===== src/rtl/instruction_fetch.sv =====
// Instruction-fetch stage: PC, imem req/ack master, {PC+4, instr} slot feeding IF/ID.
// Latency: ack in cycle t presents the instruction in t+1; zero-wait memory sustains one per cycle.
// Backpressure: pc_write=0 holds the slot; one extra ack is parked in a skid entry and requests pause.
module instruction_fetch #(
    parameter logic [31:0] RESET_PC = 32'h0000_0000
) (
    input  logic        clk,
    input  logic        rst,
    input  logic        pc_write,
    input  logic        redirect_valid,
    input  logic [31:0] redirect_pc,
    output logic        imem_req,
    output logic [31:0] imem_addr,
    input  logic        imem_ack,
    input  logic [31:0] imem_rdata,
    output logic [31:0] fetch_pc,
    output logic [31:0] fetch_instruction,
    output logic        fetch_flush,
    output logic        addr_err
);

    // FETCH issues requests, HOLD waits with slot+skid full, DRAIN retires a
    // request made stale by a redirect before jumping to the saved target.
    typedef enum logic [1:0] {
        FETCH = 2'd0,
        HOLD  = 2'd1,
        DRAIN = 2'd2
    } state_t;

    state_t      state_q, state_d;
    logic [31:0] pc_q, pc_d;
    logic [31:0] slot_instr_q, slot_instr_d;
    logic [31:0] slot_pc4_q, slot_pc4_d;
    logic        slot_vld_q, slot_vld_d;
    logic [31:0] skid_instr_q, skid_instr_d;
    logic [31:0] skid_pc4_q, skid_pc4_d;
    logic        skid_vld_q, skid_vld_d;
    logic [31:0] target_q, target_d;
    logic        addr_err_q, addr_err_d;

    logic        ack;
    logic        consume;
    logic [31:0] pc_plus4;
    logic [31:0] redirect_tgt;

    // Requests pause only in HOLD; the memory is never asked while in reset.
    assign imem_req          = ~rst & (state_q != HOLD);
    assign imem_addr         = pc_q;
    assign fetch_pc          = slot_pc4_q;
    assign fetch_instruction = slot_instr_q;
    assign fetch_flush       = ~slot_vld_q;
    assign addr_err          = addr_err_q;

    // An ack only counts against a live request, so a stray ack in HOLD is ignored.
    assign ack          = imem_ack & imem_req;
    assign consume      = slot_vld_q & pc_write;
    assign pc_plus4     = pc_q + 32'd4;
    assign redirect_tgt = {redirect_pc[31:2], 2'b00};

    // Next-state: redirect overrides everything, otherwise per-state fetch/stall handling.
    always_comb begin
        state_d      = state_q;
        pc_d         = pc_q;
        slot_instr_d = slot_instr_q;
        slot_pc4_d   = slot_pc4_q;
        slot_vld_d   = slot_vld_q;
        skid_instr_d = skid_instr_q;
        skid_pc4_d   = skid_pc4_q;
        skid_vld_d   = skid_vld_q;
        target_d     = target_q;
        addr_err_d   = addr_err_q;

        if (redirect_valid) begin
            // No delay slots: whatever is presented or parked is squashed.
            slot_vld_d = 1'b0;
            skid_vld_d = 1'b0;
            if (redirect_pc[1:0] != 2'b00) begin
                addr_err_d = 1'b1;
            end
            case (state_q)
                FETCH: begin
                    if (ack) begin
                        pc_d    = redirect_tgt;
                        state_d = FETCH;
                    end else begin
                        // Address must stay stable until the pending request completes.
                        target_d = redirect_tgt;
                        state_d  = DRAIN;
                    end
                end
                HOLD: begin
                    pc_d    = redirect_tgt;
                    state_d = FETCH;
                end
                DRAIN: begin
                    target_d = redirect_tgt;
                    if (ack) begin
                        pc_d    = redirect_tgt;
                        state_d = FETCH;
                    end
                end
                default: begin
                    state_d = FETCH;
                end
            endcase
        end else begin
            case (state_q)
                FETCH: begin
                    if (ack) begin
                        pc_d = pc_plus4;
                        if (!slot_vld_q || consume) begin
                            slot_instr_d = imem_rdata;
                            slot_pc4_d   = pc_plus4;
                            slot_vld_d   = 1'b1;
                        end else begin
                            skid_instr_d = imem_rdata;
                            skid_pc4_d   = pc_plus4;
                            skid_vld_d   = 1'b1;
                            state_d      = HOLD;
                        end
                    end else if (consume) begin
                        slot_vld_d = 1'b0;
                    end
                end
                HOLD: begin
                    if (pc_write) begin
                        slot_instr_d = skid_instr_q;
                        slot_pc4_d   = skid_pc4_q;
                        slot_vld_d   = skid_vld_q;
                        skid_vld_d   = 1'b0;
                        state_d      = FETCH;
                    end
                end
                DRAIN: begin
                    // Returned word belongs to the wrong path and is dropped.
                    if (ack) begin
                        pc_d    = target_q;
                        state_d = FETCH;
                    end
                end
                default: begin
                    state_d = FETCH;
                end
            endcase
        end
    end

    // State register with synchronous reset; outstanding requests are abandoned.
    always_ff @(posedge clk) begin
        if (rst) begin
            state_q      <= FETCH;
            pc_q         <= RESET_PC;
            slot_instr_q <= 32'd0;
            slot_pc4_q   <= 32'd0;
            slot_vld_q   <= 1'b0;
            skid_instr_q <= 32'd0;
            skid_pc4_q   <= 32'd0;
            skid_vld_q   <= 1'b0;
            target_q     <= 32'd0;
            addr_err_q   <= 1'b0;
        end else begin
            state_q      <= state_d;
            pc_q         <= pc_d;
            slot_instr_q <= slot_instr_d;
            slot_pc4_q   <= slot_pc4_d;
            slot_vld_q   <= slot_vld_d;
            skid_instr_q <= skid_instr_d;
            skid_pc4_q   <= skid_pc4_d;
            skid_vld_q   <= skid_vld_d;
            target_q     <= target_d;
            addr_err_q   <= addr_err_d;
        end
    end

endmodule


===== config.mk =====
export PLATFORM = asap7
export DESIGN_NAME = instruction_fetch
export DESIGN_NICKNAME = d
export VERILOG_FILES = /design/src/rtl/instruction_fetch.sv
export SDC_FILE = /design/constraint.sdc
export NUM_CORES = 1
export LEC_CHECK = 0
export BUFFER_PORTS_ARGS = -buffer_cell BUFx4_ASAP7_75t_R
export CAP_MARGIN = 20
export CORE_ASPECT_RATIO = 0.6
export CORE_MARGIN = 1
export CORE_UTILIZATION = 58
export CORNER = BC
export DETAILED_ROUTE_END_ITERATION = 10
export PLACE_DENSITY = 0.82
export SKIP_CTS_REPAIR_TIMING = 1
export SYNTH_ARGS = -nofsm -noshare
export SYNTH_HDL_FRONTEND = slang
export SYNTH_SLANG_ARGS = --single-unit

===== constraint.sdc =====
# times in ps, capacitances in fF
create_clock -name clk -period 260 [get_ports clk]
set_input_delay 26 -clock clk [delete_from_list [all_inputs] [get_ports clk]]
set_output_delay 26 -clock clk [all_outputs]
set_load 2 [all_outputs]

==> results.md, run 1 <==
- Mean post-synth cell area: between 0.1 and 0.15 sq um
- CTS root buf: BUFx4
- Fillers: about 1,200
- Iteration-0 DRC Markers: 301
- Die extent in y: approximately 14 microns
- Cell Area, Synth: 144 sq um
- Post-Route WL: 3440 microns
- Gp weighted congestion: roughly 0.6
- H-Tree Depth: 4
- Register Area: 55.1 sq um
- Multi-input gate area: 75.5 sq um
- # DRC: 0
- Hold Vio Cnt, Final: 0
- Grt ovf: 0
- Dpl cells: around 1,300
- Crit share post-route: 96.8%
- Worst reg2reg startpoint: imem_addr[5]
- Pin count of the biggest net entering global routing: 105
- Min Tclk post-route: 252 ps
- Adder-Cell Fraction of Synth Area: 0%
- Reg-to-Reg End: imem_addr[31]
- Diodes inserted: 0
- Max IR drop VDD: 0.00536 V
- CTS Buffer Depth: 2
- Setup crit end kind: flop
- Critical path class: flop to flop
- CTS buffer count: 17
- Hold_sp: pc_write
- Crit-path max FO: 15
- WHS: 5.32 ps
- IO Count: 168
- Vias in the first global route: 9,728
- R2R setup slack: around 8.3 ps
- RSZ-0062 raised after global routing: no
- Share of cells above drive strength 1: 45.4%
- WP data required: 315 ps
- Layout Cell Area excl Fill: 176 sq um
- Die X-Extent: 22.3 microns
- HPWL reported at the end of detailed placement: 2320 microns
- I/O Buffers: 163
- Maxcap violations: 0
- Cell depth of the worst hold path: 4
- Clock sinks: 189
- Initial Util: ~60%
- Top cell type's share of synthesized area: 38.3%
- Worst Skew: about 5.6 ps
- R2R cell count: 6
- CTS tree: done
- Register area share after synthesis: 38.3%
- Status: finished clean
- Post-synthesis simple-gate area fraction: 19.2%
- Area grow syn2layout: 21.9%
- XOR/XNOR Fraction of Synth Area: 1.23%
- Finished Layout Cells: 1,453
- Setup TNS: 0 ps
- Total GRT Usage: 12.6%
- # nets final: roughly 1,400
- WHS Endpoint: skid_vld_q
- First-pass GRT wire length: 5080 microns
- First-pass iteration count of the detailed router: 4
- Core area: 241 sq um
- Fmax: around 4 GHz
- Post-synthesis register bit count: 189
- Crit start category: flop
- Pwr dens: 14,700 nW/um^2
- Most area-hungry cell type in the Yosys netlist: DFFHQNx1
- Post-route ant nets: 0
- Synth cell types: 37
- CP arrival: 307 ps
- Vias per inst: 7.99
- Leak pwr: 110 nW
- Final Max Slew Viols: 0
- Total power draw: 2.57 mW
- Final Setup Violations: 0
- Slew HR: 37.3%
- Die Area: 317 sq um
- Top cells by area, synth: DFFHQNx1, OA211x2, NAND2x1, AOI211x1, BUFx2
- Worst-Margin Slew: 201 ps
- Largest family of logic cells by synthesized area: compound AO/OA/AOI/OAI gates
- Routed WL per cell: between 2 and 2.5 microns
- FP Rows: 44
- Post-Place Cell Area: 160 sq um
- Complex-gate fraction of the synthesized area: a little under a third
- Warning count from the yosys run: 1
- Hold Path Class: input port to flop
- Vias after detailed routing: 11,600
- Worst skew pair latency: between 60 and 70 ps
- Clock slew at reported path FFs: 14 ps
- Cell count after synthesis: between 1,000 and 1,500
==> report_power, final <==
group / total (mW) / internal, mW / switching (mW)
clock: 0.926 / 0.523 / 0.403
sequential: 1.20 / 1.16 / 0.0394
combinational: 0.451 / 0.241 / 0.210
total: 2.57 / 1.92 / 0.653
==> cells in the mapped netlist <==
cell type and count:
DFFHQNx1 189, OA211x2 153, INVx1 132, NAND2x1 132, BUFx2 100, OR3x1 59, AOI211x1 58, OA21x2 43
AO21x1 28, OR4x1 25, NOR2x1 20, OAI21x1 19, AOI21x1 17, AND3x1 16, OR2x2 15, OR5x1 13
AOI221x1 11, AO221x1 10, XNOR2x2 9, AND2x2 7, OA31x2 6, NOR3x1 5, AO31x2 4, AO32x1 3
AND4x1 2, AND5x1 2, BUFx6f 2, OA22x2 2, AO211x2 1, BUFx3 1, NAND3x1 1, NOR3x2 1
OAI22x1 1, OR4x2 1, TIELOx1 1, XNOR2x1 1, XOR2x2 1
==> how the worst max path moves through the flow <==
stage | from | end | slack (ps) | cells past startpoint
finish | imem_addr[5] | imem_addr[31] | 8 | 6
global route | imem_addr[5] | fetch_pc[23] | 2 | 6
CTS | state_q[0] | imem_req | 8 | 4
detailed placement | imem_addr[5] | skid_pc4_q[20] | 12 | 6
global placement | imem_addr[5] | skid_pc4_q[20] | 12 | 6
floorplan | imem_addr[3] | imem_addr[31] | 31 | 6
==> cell families after synthesis <==
group                  Yosys count
AND/OR/NAND/NOR                299
other                            1
buffers and inverters          235
XOR/XNOR                        11
flip-flops                     189
AO/OA/AOI/OAI                  356
==> cell usage in the layout, fill, tap and decap left out, types with 4 or more instances in the layout <==
| cell type | synthesis | layout |
|---|---|---|
| DFFHQNx1 | 189 | 189 |
| BUFx4 | 0 | 164 |
| OA211x2 | 153 | 153 |
| BUFx2 | 100 | 132 |
| INVx1 | 132 | 131 |
| NAND2x1 | 132 | 131 |
| AOI211x1 | 58 | 58 |
| OR3x1 | 59 | 58 |
| OA21x2 | 43 | 43 |
| BUFx3 | 1 | 41 |
| AO21x1 | 28 | 28 |
| OR4x1 | 25 | 25 |
| NOR2x1 | 20 | 20 |
| OAI21x1 | 19 | 19 |
| AOI21x1 | 17 | 17 |
| AND3x1 | 16 | 16 |
| BUFx10 | 0 | 16 |
| OR2x2 | 15 | 15 |
| OR5x1 | 13 | 13 |
| AOI221x1 | 11 | 11 |
| BUFx6f | 2 | 11 |
| AO221x1 | 10 | 10 |
| XNOR2x2 | 9 | 9 |
| AND2x2 | 7 | 7 |
| OA31x2 | 6 | 6 |
| NOR3x1 | 5 | 5 |
| AO31x2 | 4 | 4 |
| TIELOx1 | 1 | 4 |
| INVx3 | 0 | 4 |
==> per-layer routing <==
metal	vias to the layer above	wire length (microns)	part of all wire (%)	global-route usage [%]
M5	3	117	3.4	3.42
M4	135	454	13	3.83
M3	976	1570	46	22.7
M2	6116	1290	38	31.4
M7	-	0	0	0
M6	0	5	0.15	0
M1	4380	-	-	-
==> sequential cells by signal, indices dropped and copies added (netlist names) <==
| register | cells |
|---|---|
| skid_instr_q | 32 |
| target_q | 30 |
| slot_vld_q | 1 |
| imem_addr | 30 |
| addr_err | 1 |
| state_q | 2 |
| fetch_instruction | 32 |
| fetch_pc | 30 |
| skid_vld_q | 1 |
| skid_pc4_q | 30 |
==> critical path: stages, from the launching register on <==
cell,delay (ps)
DFFHQNx1,45
OR5x1,36
BUFx3,24
OR4x2,57
NOR3x2,20
AND5x1,33
OA31x2,20
==> layout make-up <==
| type | count | area share, % |
|---|---|---|
| tie | 4 | 0.0996 |
| clock buffer | 24 | 2.74 |
| timing repair buffer | 346 | 17.9 |
| multi-input combinational | 666 | 43.0 |
| clock inverter | 4 | 0.166 |
| tap | 88 | 1.46 |
| sequential | 189 | 31.4 |
| inverter | 132 | 3.30 |
==> stage by stage <==
stage,util (%),setup WS (ps)
after CTS,68.6,7.95
final,72.8,8.34
after detailed placement,66.5,11.9
after global routing,72.8,1.65
after floorplan,-,30.6
after global placement,66.5,11.9
No activity file was read; power rests on OpenSTA's default activity.
==> inputs of run 2 (changes only) <==
- CORE_UTILIZATION: 58 -> 45
- PLACE_DENSITY: 0.82 -> 0.67
- clock period: 260 -> 285 ps (I/O delays scaled with it)
==> results.md, run 2 (synthesis results as in run 1) <==
- Final Max Slew Viols: 0 (unchanged)
- Worst reg2reg startpoint: imem_addr[4]
- H-Tree Depth: 4 (unchanged)
- M3 Routed Length: 1590 microns (+1.0%)
- I/O Buffers: 163 (unchanged)
- First-pass GRT wire length: 5320 microns (+4.8%)
- WHS: 1.82 ps (-3.50 ps)
- CP arrival: 298 ps (-9 ps)
- # nets final: 1,346 (-5.5%)
- CTS root buf: BUFx8
- Total GRT Usage: 10.5% (-2.0 points)
- IO Count: 168 (unchanged)
- Diodes inserted: 0 (unchanged)
- Post-Place Cell Area: 160 sq um (-0.27%)
- Status: finished clean
- R2R setup slack: 31 ps (+23 ps)
- Gp weighted congestion: 0.575 (-4.2%)
- Pin count of the biggest net entering global routing: 105 (unchanged)
- Die extent in y: 15.9 microns (+12%)
- WHS Endpoint: state_q[0]
- Clock sinks: 189 (unchanged)
- Iteration-0 DRC Markers: 327 (+8.6%)
- Area grow syn2layout: 19.8%
- Die X-Extent: 25.1 microns (+12%)
- Setup ws final: 31.0 ps (+22.7 ps)
- Critical path class: flop to flop
- Vias in the first global route: 9,963 (+2.4%)
- Worst-Margin Slew: 220 ps (+19.4 ps)
- Crit share post-route: 89.1% (-7.7 points)
- CTS tree: done
- Fmax: 3.94 GHz (-0.92%)
- CP max-delay cell: OR5x1
- Worst path max stage delay: 57 ps (about the same)
- Worst Skew: 5.16 ps (-0.423 ps)
- Post-route ant nets: 0 (unchanged)
- FP Rows: 51 (+16%)
- Vias after detailed routing: 11,200 (-3.6%)
- Setup TNS: 0 ps (unchanged)
- HPWL reported at the end of detailed placement: 2420 microns (+4.3%)
- Setup crit end kind: flop
- Min Tclk post-route: 254 ps (+2.34 ps)
- Routed WL per cell: 2.52 microns (+6.4%)
- Reg-to-Reg End: fetch_pc[23]
- Critical path's most frequent cell: OR5x1
- Fillers: 1,587 (+35%)
- Maxcap violations: 0 (unchanged)
- DR WL M4: 314 microns (-31%)
- Cell depth of the worst hold path: 4 (unchanged)
- Final Setup Violations: 0 (unchanged)
- # DRC: 0 (unchanged)
- CTS buffer count: 17 (unchanged)
- Max IR drop VDD: 0.00578 V (+7.7%)
- Die Area: 398 sq um (+25%)
- Hold Path Class: input port to flop
- Worst path bufs/invs: 0 (-1)
- Post-Route WL: 3510 microns (+1.9%)
- CTS Buffer Depth: 2 (unchanged)
- Slew HR: 31.2% (-6.1 points)
- RSZ-0062 raised after global routing: no
- Grt ovf: 0 (unchanged)
- M2 wire length: 1500 microns (+16%)
- Pre-CTS WS: 33.6 ps (+21.7 ps)
- Clock slew at reported path FFs: 12 ps (-2 ps)
- Most common cell after layout, fill and taps aside: DFFHQNx1
- Dpl cells: 1,295 (+0.54%)
- Worst skew pair latency: 61 ps (-5 ps)
- Vias per inst: 8.04 (+0.66%)
- WP data required: 329 ps (+14 ps)
- Layout Cell Area excl Fill: 173 sq um (-1.7%)
- First-pass iteration count of the detailed router: 4 (unchanged)
- Commonest cells after routing, fill and taps aside: DFFHQNx1, BUFx4, OA211x2, INVx1, NAND2x1
- Hold Vio Cnt, Final: 0 (unchanged)
- Crit-path max FO: 8 (-7)
- Pwr dens: 15,100 nW/um^2 (+3.2%)
- Cell chain of the critical path: OR5x1 > OR5x1 > NOR3x1 > XNOR2x2 > AOI211x1
- Leak pwr: 107 nW (-2.3%)
- Core area: 318 sq um (+32%)
- Finished Layout Cells: 1,392 (-4.2%)
- R2R cell count: 5 (-1)
- Crit start category: flop
- Hold_sp: pc_write
- Top delay family on crit path: simple AND/OR/NAND/NOR gates
- Initial Util: 45.4% (-14 points)
- Share of cells above drive strength 1: 42.2% (-3.2 points)
-- run 2: cell types whose count changed in the layout (fill, tap and decap cells not counted), sizes merged --
cell	previous run	this run
BUF	370	289
CKINVDC	0	2
INV	136	140
-- run 2: worst reg2reg max path: stages, from the launching register on --
cell and delay [ps]:
DFFHQNx1 47, OR5x1 57, OR5x1 58, NOR3x1 31, XNOR2x2 33, AOI211x1 11
-- run 2: final cells by class --
type / instances / area [sq um] / area share [%]
well taps: 102 / 2.97 / 1.72
flip-flops and latches: 189 / 55.1 / 31.9
repair buffers: 267 / 25.2 / 14.6
clock inverters: 10 / 1.30 / 0.752
multi-input cells: 666 / 75.5 / 43.8
inverters: 132 / 5.79 / 3.35
tie cells: 4 / 0.175 / 0.101
clock buffers: 22 / 6.52 / 3.78
-- run 2: power breakdown --
group / leakage, nW / internal (mW) / switching [mW] / total (mW)
registers: 30.9 / 1.06 / 0.0404 / 1.10
clock network: 7.21 / 0.678 / 0.450 / 1.13
logic: 69.3 / 0.202 / 0.181 / 0.383
-- run 2: per-stage QoR --
stage | utilization (%) | power (mW)
final | 54.4 | 2.61
after global routing | 54.4 | 2.67
after CTS | 52.9 | 2.60
after detailed placement | 50.4 | 1.49
after global placement | 50.4 | 1.49
after floorplan | - | 1.37
-- run 2: worst max path at each step --
stage	cells past startpoint	slack [ps]	to	from
after floorplan	6	56	imem_addr[31]	imem_addr[3]
after global placement	5	37	skid_pc4_q[20]	imem_addr[4]
after detailed placement	5	34	skid_pc4_q[20]	imem_addr[4]
after CTS	4	34	imem_req	state_q[1]
after global routing	5	26	fetch_pc[23]	imem_addr[4]
final	5	31	fetch_pc[23]	imem_addr[4]
-- run 2: per-layer routing --
metal / vias up / part of all wire [%] / track usage [%]
M7: - / 0 / 0
M6: 0 / 0 / 0
M5: 0 / 2.9 / 2.27
M4: 133 / 8.9 / 3.41
M3: 677 / 45 / 19.4
M2: 6161 / 43 / 26.4
M1: 4225 / - / -
==> inputs of run 3 (changes only) <==
==> constraint.sdc (replaced) <==
# times in ps, capacitances in fF
create_clock -name clk -period 285 [get_ports clk]
set_input_delay 14.25 -clock clk [delete_from_list [all_inputs] [get_ports clk]]
set_output_delay 14.25 -clock clk [all_outputs]
set_load 2 [all_outputs]
==> results.md, run 3 (synthesis results as in run 1) <==
- Status: finished clean
- Fmax: 3.83 GHz (-2.7%)
- Post-Route WL: 3550 microns (+1.1%)
- M2 wire length: 1470 microns (-2.5%)
- Sequential share of power: 42.9% (+0.8 points)
- Vias per inst: 7.86 (-2.3%)
- Grt ovf: 0 (unchanged)
- Die Area: 398 sq um (unchanged)
- Hold Vio Cnt, Final: 0 (unchanged)
- Die extent in y: 15.9 microns (unchanged)
- Area grow syn2layout: 22.8%
- Crit start category: flop
- Worst skew pair latency: 64 ps (+3 ps)
- Setup TNS: 0 ps (unchanged)
- # DRC: 0 (unchanged)
- WP data required: 271 ps (-58 ps)
- Final Max Slew Viols: 0 (unchanged)
- Top delay family on crit path: buffers and inverters
- Hold_sp: imem_rdata[7]
- Internal power: 1.92 mW (-1.1%)
- Clock slew at reported path FFs: 12 ps (about the same)
- CTS root buf: BUFx8
- RSZ-0062 raised after global routing: no
- CTS buffer count: 17 (unchanged)
- Share of cells above drive strength 1: 45.3% (+3.0 points)
- Gp weighted congestion: 0.583 (+1.4%)
- CP max-delay cell: DFFHQNx1
- Cell chain of the critical path: INVx1 > BUFx3 > NAND2x2 > BUFx3 > AND2x2 > BUFx4
- CTS tree: done
- Worst-Margin Slew: 201 ps (-19.3 ps)
- R2R setup slack: 30 ps (about the same)
- Pin count of the biggest net entering global routing: 105 (unchanged)
- Post-route ant nets: 0 (unchanged)
- Leak pwr: 110 nW (+2.3%)
- Maxcap violations: 0 (unchanged)
- Sw Share: 25.2% (-0.55 points)
- Iteration-0 DRC Markers: 268 (-18%)
- Pre-CTS WS: 33.7 ps (+0.153 ps)
- HPWL reported at the end of detailed placement: 2390 microns (-1.2%)
- Routed WL per cell: 2.42 microns (-3.8%)
- Clock share of power: 41.3% (-1.9 points)
- Min Tclk post-route: 261 ps (+7.02 ps)
- Critical path class: flop to output port
- Crit share post-route: 91.6% (+2.5 points)
- First-pass iteration count of the detailed router: 4 (unchanged)
- Setup crit end kind: output port
- I/O Buffers: 163 (unchanged)
- R2R cell count: 8 (+3)
- Diodes inserted: 0 (unchanged)
- Commonest cells after routing, fill and taps aside: DFFHQNx1, BUFx4, OA211x2, BUFx2
- Net Switching: 0.645 mW (-3.9%)
- IO Count: 168 (unchanged)
- Fillers: 1,659 (+4.5%)
- Vias after detailed routing: 11,500 (+2.7%)
- Worst path max stage delay: 39 ps (-18 ps)
- Worst reg2reg startpoint: state_q[1]
- Total power draw: 2.56 mW (-1.8%)
- CTS Buffer Depth: 2 (unchanged)
- FP Rows: 51 (unchanged)
- First-pass GRT wire length: 5340 microns (+0.34%)
- Vias in the first global route: 9,938 (-0.25%)
- Critical Path Start: state_q[0]
- Worst path bufs/invs: 4 (+4)
- Max IR drop VDD: 0.00697 V (+21%)
- M3 Routed Length: 1610 microns (+1.4%)
- Core area: 318 sq um (unchanged)
- # nets final: 1,417 (+5.3%)
- Worst setup endpoint: imem_req
- Setup ws final: 24.0 ps (-7.02 ps)
- Initial Util: 45.4% (unchanged)
- Slew HR: 37.3% (+6.0 points)
- Clock sinks: 189 (unchanged)
- DR WL M4: 359 microns (+14%)
- Crit-path max FO: 23 (+15)
- Die X-Extent: 25.1 microns (unchanged)
- Total GRT Usage: 10.5% (-0.027 points)
- Reg-to-Reg End: target_q[27]
- Hold Path Class: input port to flop
- Most common cell after layout, fill and taps aside: DFFHQNx1
- Critical path's most frequent cell: BUFx3
- Pwr dens: 14,500 nW/um^2 (-4.2%)
- CP arrival: 247 ps (-51 ps)
- Gate power share: 15.8% (+1.1 points)
- CP Depth: 6 (+1)
- H-Tree Depth: 4 (unchanged)
- Final Setup Violations: 0 (unchanged)
- Worst Skew: 8.43 ps (+3.27 ps)
[run 3: cell count changes in the layout (fill, tap and decap cells not counted)]
cell          change
BUFx12            -1
BUFx4f            +2
BUFx6f            +1
INVx5             +1
BUFx3             -1
BUFx2            +78
CKINVDCx5p33      -1
INVx3             -6
BUFx24            -1
CKINVDCx6p67      -1
[run 3: layout make-up]
type	instances	area, sq um	share of cell area, %
Clock inverter	3	0.292	0.165
Timing Repair Buffer	338	30.4	17.2
Tap cell	102	2.97	1.68
Inverter	132	5.79	3.27
Multi-Input combinational cell	666	75.5	42.7
Sequential cell	189	55.1	31.2
Tie cell	4	0.175	0.0989
Clock buffer	29	6.59	3.73
[run 3: stage by stage]
step / util, % / std cells / hold slack (ps) / area [sq um]
6_report: 55.7 / 1463 / 0.153 / 177
5_1_grt: 55.7 / 1463 / 0.137 / 177
4_1_cts: 52.6 / 1327 / -30.4 / 167
3_5_place_dp: 50.4 / 1295 / 35.2 / 160
3_3_place_gp: 50.4 / 1295 / 35.5 / 160
2_1_floorplan: - / 1094 / 17.9 / 144
[run 3: worst min path at each step]
stage                           endpoint  slack [ps]  cells after the start
finish              fetch_instruction[7]         0.2                      5
global route                target_q[20]         0.1                      4
CTS                         imem_addr[6]         -30                      2
detailed placement          imem_addr[6]          35                      2
global placement            imem_addr[6]          36                      2
floorplan                     state_q[0]          18                      2
[run 3: metal layers]
| layer | GRT usage (%) | part of all wire (%) |
|---|---|---|
| M7 | 0 | 0 |
| M4 | 3.32 | 10 |
| M3 | 19.1 | 45 |
| M5 | 2.39 | 3.1 |
| M6 | 0 | 0 |
| M2 | 26.5 | 41 |
[run 3: worst reg2reg max path, stage by stage, from the launching register on]
cell and delay [ps]:
DFFHQNx1 37, INVx1 29, BUFx3 27, AND2x2 31, OAI21x1 15, BUFx6f 21
NAND2x1 56, OA211x2 22, BUFx2 14
[run 3: power by group through the flow]
stage               Sequential (mW)  Clock (mW)  Combinational (mW)
detailed placement             1.13           0               0.361
CTS                            1.10        1.07               0.362
finish                         1.10        1.06               0.404
global route                   1.10        1.10               0.421
global placement               1.13           0               0.360
floorplan                      1.12           0               0.246
